<file path="config.mk">
export PLATFORM = ihp-sg13g2
export DESIGN_NAME = serial_adder_fsm
export DESIGN_NICKNAME = d
export VERILOG_FILES = /design/src/rtl/serial_adder_fsm.sv
export SDC_FILE = /design/constraint.sdc
export NUM_CORES = 1
export LEC_CHECK = 0
export BUFFER_PORTS_ARGS = -buffer_cell sg13g2_buf_2
export CAP_MARGIN = 20
export CORE_MARGIN = 20
export CORE_UTILIZATION = 51
export DETAILED_ROUTE_END_ITERATION = 7
export PLACE_DENSITY = 0.77
export SLEW_MARGIN = 10
export SYNTH_ARGS = -nofsm -noshare
export SYNTH_HDL_FRONTEND = slang
export SYNTH_SLANG_ARGS = --single-unit
</file>
<file path="constraint.sdc">
create_clock -name clk -period 0.82 [get_ports clk]
set_input_delay 0.041 -clock clk [delete_from_list [all_inputs] [get_ports clk]]
set_output_delay 0.041 -clock clk [all_outputs]
set_load 0.005 [all_outputs]
</file>
<file path="src/rtl/serial_adder_fsm.sv">
// serial_adder_fsm: multi-cycle WIDTH-bit adder, BITS_PER_CYCLE bits per clock, start/busy/done handshake.
// Optional signed-overflow output enabled by defining SERIAL_ADDER_OVF_EN.
module serial_adder_fsm #(
    parameter int WIDTH          = 8,
    parameter int BITS_PER_CYCLE = 1
) (
    input  logic             clk,
    input  logic             rst,
    input  logic             start,
    input  logic [WIDTH-1:0] a,
    input  logic [WIDTH-1:0] b,
    input  logic             cin,
    output logic             busy,
    output logic             done,
    output logic [WIDTH-1:0] sum,
    output logic             cout
`ifdef SERIAL_ADDER_OVF_EN
    ,
    output logic             ovf
`endif
);
    localparam int BPC   = BITS_PER_CYCLE;
    localparam int STEPS = WIDTH / BPC;
    localparam int CW    = STEPS > 1 ? $clog2(STEPS) : 1;

    if (WIDTH % BPC != 0) begin : g_bad_bpc
        $error("serial_adder_fsm: BITS_PER_CYCLE must divide WIDTH");
    end

    typedef enum logic [1:0] {IDLE, RUN, DONE} state_t;

    state_t           state;
    logic [WIDTH-1:0] a_sr;
    logic [WIDTH-1:0] b_sr;
    logic [WIDTH-1:0] part;
    logic             carry;
    logic [CW-1:0]    count;
    logic [BPC:0]     slice;
    logic [WIDTH-1:0] part_next;
    logic             last;
`ifdef SERIAL_ADDER_OVF_EN
    logic             msb_cin;
`endif

    // Slice adder; the new slice enters the partial result from the MSB side
    always_comb begin
        slice     = {1'b0, a_sr[BPC-1:0]} + {1'b0, b_sr[BPC-1:0]} + {{BPC{1'b0}}, carry};
        part_next = WIDTH'({slice[BPC-1:0], part} >> BPC);
        last      = count == CW'(STEPS - 1);
`ifdef SERIAL_ADDER_OVF_EN
        msb_cin   = slice[BPC-1] ^ a_sr[BPC-1] ^ b_sr[BPC-1];
`endif
    end

    // Control FSM with registered handshake and result outputs
    always_ff @(posedge clk) begin
        if (rst) begin
            state <= IDLE;
            busy  <= 1'b0;
            done  <= 1'b0;
            sum   <= '0;
            cout  <= 1'b0;
            carry <= 1'b0;
            count <= '0;
            a_sr  <= '0;
            b_sr  <= '0;
            part  <= '0;
`ifdef SERIAL_ADDER_OVF_EN
            ovf   <= 1'b0;
`endif
        end else begin
            case (state)
                IDLE: begin
                    done <= 1'b0;
                    if (start) begin
                        a_sr  <= a;
                        b_sr  <= b;
                        carry <= cin;
                        count <= '0;
                        part  <= '0;
                        busy  <= 1'b1;
                        state <= RUN;
                    end
                end
                RUN: begin
                    a_sr  <= a_sr >> BPC;
                    b_sr  <= b_sr >> BPC;
                    carry <= slice[BPC];
                    part  <= part_next;
                    count <= count + 1'b1;
                    if (last) begin
                        sum   <= part_next;
                        cout  <= slice[BPC];
`ifdef SERIAL_ADDER_OVF_EN
                        ovf   <= msb_cin ^ slice[BPC];
`endif
                        done  <= 1'b1;
                        state <= DONE;
                    end
                end
                DONE: begin
                    done  <= 1'b0;
                    busy  <= 1'b0;
                    state <= IDLE;
                end
                default: state <= IDLE;
            endcase
        end
    end
endmodule
</file>
* Yosys cells after proc, flatten, opt, wreduce, memory -nomap -nowiden
Index checks and enable logic that the tools add are counted.
** Word-level totals
- Register bits :: 41
- Latch bits :: 0
- Memory bits (writable) :: 0
- ROM bits :: 0
- Bits of input ports :: 20
- Word-level logic and storage cells :: 45
- Memories kept :: 0
** Cells by class
- Add/subtract/negate cells :: 3
- Multipliers :: 0
- Div/mod/pow operators :: 0
- Magnitude comparators :: 0
- Eq/ne operators :: 5
- Shifts and indexed selects :: 0
- Muxes and demuxes :: 17
- Bitwise gates (word level) :: 0
- Reductions and logical operators :: 10
** Operator list (count)
- $pmux 8 s2 :: 3
- $mux 8 :: 3
- $reduce_and 2->1 :: 5
- $pmux 1 s2 :: 3
- $pmux 3 s2 :: 1
- $reduce_bool 2->1 :: 3
- $mux 2 :: 2
- $ne 2x2->1 const B :: 2
- $pmux 2 s2 :: 1
- $add 3x1->3 const B :: 1
- $eq 3x3->1 const B :: 1
- $mux 1 :: 3
- $mux 3 :: 1
- $add 1x1->2 :: 1
- $add 2x1->2 :: 1
- $eq 2x1->1 const B :: 1
- $eq 2x2->1 const B :: 1
- $logic_not 2->1 :: 1
- $reduce_or 2->1 :: 1

* Longest topological paths before layout
- Depth in word-level cells :: 4
- Gate-level depth with buffers :: 7
- Gate-level depth less buffers :: 4

* Worst setup path after synthesis
No wires, ideal clock.
- Kind :: reg-to-reg
- Start :: register count[0]
- End :: register cout
- Arrival time :: 0.712 ns
- Required time :: 0.696 ns
- Setup slack :: -0.016 ns
- Cell stages (with the launch flop) :: 5
- Path buffers :: 0
- Period minus slack after synthesis :: 0.836 ns
- Cells stage by stage :: dfrbpq_1 > nand4_1 > nor2_2 > and3_1 > nor3_1
** On the way
- Longest elaborated chain between the ends :: 2
** RTL lines
- from (decl) :: line 37 : logic [CW-1:0] count;
- from (signal assigned) :: line 90 : count <= count + 1'b1;
- $eq 3x3->1 :: line 49 : last = count == CW'(STEPS - 1);
- $reduce_and 2->1 (no source line)
- to (signal assigned) :: line 93 : cout <= slice[BPC];
- to (decl) :: line 16 : output logic cout
No other way between the ends.
A chain may end at the register's enable or synchronous reset.

* Worst setup path in the final report
- Start :: register state[1]
- End :: register carry
** On the way
- Longest elaborated chain between the ends :: 3
- Elaborated cells on any way between the ends :: 6
- Those cells by class :: eq/ne: 2; mux: 1; reduce/logical: 3
** RTL lines
- from (decl) :: line 32 : state_t state;
- from (signal assigned) :: line 58 : state <= IDLE;
- from (signal assigned) :: line 82 : state <= RUN;
- from (signal assigned) :: line 98 : state <= DONE;
- $eq 2x1->1 or $logic_not 2->1 (tied branches) :: line 72 : case (state)
- $reduce_bool 2->1 (no source line) or $ne 2x2->1 (tied branches)
- $reduce_and 2->1 (no source line)
- to (signal assigned) :: line 78 : carry <= cin;
- to (signal assigned) :: line 88 : carry <= slice[BPC];
- to (decl) :: line 36 : logic carry;
Several ways; a longest one is shown, not always the timed one.

==> results by group <==
Timing
  – Max-slew violation count: 0
  – Final period util: 113%
  – Tightest Pin Transition: 0.265 ns
  – Hold Fails Final Rpt: 0
  – Shortest period the worst path allows: 0.925 ns
  – Slew headroom: between 80% and 90%
  – WHS: 0.0357 ns
  – Max-fanout violation count: 0
  – FMAX: roughly 1100 MHz
  – Unrepaired setup endpoints after global routing: yes
  – Final WS setup: -0.105 ns
  – Setup violators final: 39
  – Setup TNS: -2.42 ns
  – Clk_skew: 0.00727 ns

Route
  – Total Wirelength: 7.12 mm
  – Vias per cell: between 5 and 6
  – Initial drt markers: 75
  – Routed len/inst: roughly 22 um
  – Remaining DRCs: 0
  – DRT antenna net count: 0
  – TritonRoute pass-1 iters: 4
  – Total number of vias: approximately 1,700

Clock tree
  – Root Driver: buf_4
  – CTS tree: built
  – Clock slew at reported path FFs: 0.05 ns
  – Worst-Skew Late Latency: 0.22 ns
  – CTS buffer count: 9
  – H-Tree Depth: 3
  – Hold_buf cts: 0
  – CTS Sinks: 40
  – CTS max path bufs: 2

Critical path
  – R2R depth: 8
  – Crit path kind: register to register
  – Critical Path End Type: register
  – Critical path arrival: 1.03 ns
  – Reg2reg setup slack: -0.10 ns
  – Worst setup SP type: register
  – RR Startpoint: state[1]
  – Worst-path fanout max: 3
  – Req. time, crit path: ~0.92 ns
  – Capturing point of the worst reg2reg path: carry

Yosys
  – Post-synth top area share: 54.9%
  – Post-synthesis cell area: 3570 um2
  – Seq cells post-synth: 40
  – Commonest cells in the netlist: nor2_1 (44), dfrbpq_1 (40), nand2_1 (21), mux2_1 (16), nor3_1 (15)
  – Top_reg_cell synth: dfrbpq_1
  – Ranking of synthesized cells by area: dfrbpq_1 (55%), nor2_1 (8.9%), mux2_1 (8.1%), nand2_1 (4.3%), buf_8 (4.0%)
  – Syn Area/Cell: between 15 and 20 um2
  – Most common cell in the netlist: nor2_1
  – Synth cell types: 22
  – Synth area leader: dfrbpq_1
  – Ys Warns: 1
  – Synth Instances: 201
  – Post-synthesis sequential area ratio: 54.9%

Floorplan
  – Core ar.: 6590 um2
  – I/O pin total: 31
  – Total die area: approximately 15,000 um2
  – Initial core utilization: 54.2%
  – Die W: 124 um
  – Chip height: 124 um
  – Row count: 21
  – # Taps: 0

Hold path
  – Hold Path Origin: start
  – WHS Path Cells: 3
  – Worst hold-check path type: input port to register
  – WHS Endpoint: busy

Place
  – # port buffers: 30
  – Placed cell areas: 4250 um2
  – Gpl congestion: 0.505
  – Hpwl dp: 4.74 mm

Global routing
  – Grt total ovfl: 0
  – GR Util Metal2: 16.9%
  – GRT Overall Usage: 6.20%
  – GRT Metal4 Usage: 0%
  – Busiest layer in global routing: Metal2
  – Vias in the first global route: 1,752
  – GR Metal3 Demand/Resource: 8.91%
  – Largest net degree at the start of global routing: 9
  – First-pass GRT wire length: 10.7 mm
  – Antenna violations before repair: 0

Final layout
  – Final Cell Area: 4930 um2
  – Area Overhead vs Synth: 38.0%
  – N_diodes: 0
  – Share of layout cells above drive strength 1: 39.4%
  – Net count reported at finish: 332

Outcome
  – Failing checks: setup timing
  – Status: complete, but fails checks

Pwr
  – Tot Pwr: about 4.2 mW
  – PwrDens: 844 nW/um2
  – Peak VDD IR: between 9 and 10 mV
  – Static leakage: ~140 nW

Job
  – # Max-Cap Violations: 0
==> metal layers <==
metal / share of wire [%] / wire length [um]
Metal2: 61 / 4310
Metal3: 38 / 2710
Metal4: 1.2 / 82
Metal5: 0.27 / 19
==> metrics by stage <==
| stage | instances | utilization (%) | setup slack [ns] |
|---|---|---|---|
| after global routing | 317 | 74.7 | -0.158 |
| after detailed placement | 295 | 64.4 | -0.152 |
| final | 317 | 74.7 | -0.105 |
| after floorplan | 240 | - | -0.00757 |
| after global placement | 295 | 64.4 | -0.0982 |
| after CTS | 315 | 72.0 | -0.0762 |
==> worst max-delay path, cell delays in order (launching register included) <==
cell and delay [ns]:
dfrbpq_2 0.20, buf_8 0.08, inv_8 0.02, buf_1 0.06
buf_1 0.08, buf_1 0.08, a21oi_2 0.05, o21ai_1 0.11
nor2b_1 0.11
==> power breakdown <==
group | internal (mW) | switching [mW]
Clock | 0.498 | 0.460
Sequential | 2.73 | 0.0399
Combinational | 0.213 | 0.215
Total | 3.44 | 0.716
==> state kept, by name, indices dropped and copies added, names as in the netlist <==
signal	count
carry	1
part	7
state	2
b_sr	8
busy	1
done	1
cout	1
sum	8
count	3
a_sr	8
==> area by class of cell <==
type                       count  area [um2]
multi-input combinational    143        1660
inverter                       4        36.3
timing repair buffer          74         793
clock buffer                  16         181
tie                           40         290
fill                         273        1670
sequential                    40        1970
==> worst max path at each step <==
stage,start,end,slack [ns],cells after the start
floorplan,count[1],cout,-0.008,4
global placement,state[1],a_sr[3],-0.1,7
detailed placement,state[1],b_sr[6],-0.15,7
CTS,state[1],count[1],-0.08,7
global route,state[0],a_sr[3],-0.16,6
finish,state[1],carry,-0.10,8
==> repair_timing <==
action / in CTS / in global routing
setup buffers: 5 / 3
gates resized for setup: 45 / 36
setup endpoints to repair: 36 / 39
pin swaps: 23 / 38
==> cell families after synthesis <==
logic type / count (synthesis) / share of synthesized area, %
buffers and inverters: 17 / 6.15
AO/OA/AOI/OAI: 32 / 8.83
multiplexers: 17 / 8.69
other: 1 / 0.203
flip-flops: 40 / 54.9
AND/OR/NAND/NOR: 92 / 20.4
XOR/XNOR: 2 / 0.813
==> placed cells by master, fill, tap and decap left out, types with 5 or more instances in the layout <==
master / instances
nor2_2: 16
mux2_1: 16
nor3_2: 13
a21oi_2: 11
tiehi: 40
dfrbpq_2: 5
dfrbpq_1: 35
buf_8: 10
o21ai_1: 8
a22oi_1: 11
buf_2: 35
nand2_2: 16
nor2_1: 30
buf_4: 13
nand2_1: 5
buf_1: 32
(Power assumes the default switching activity.)
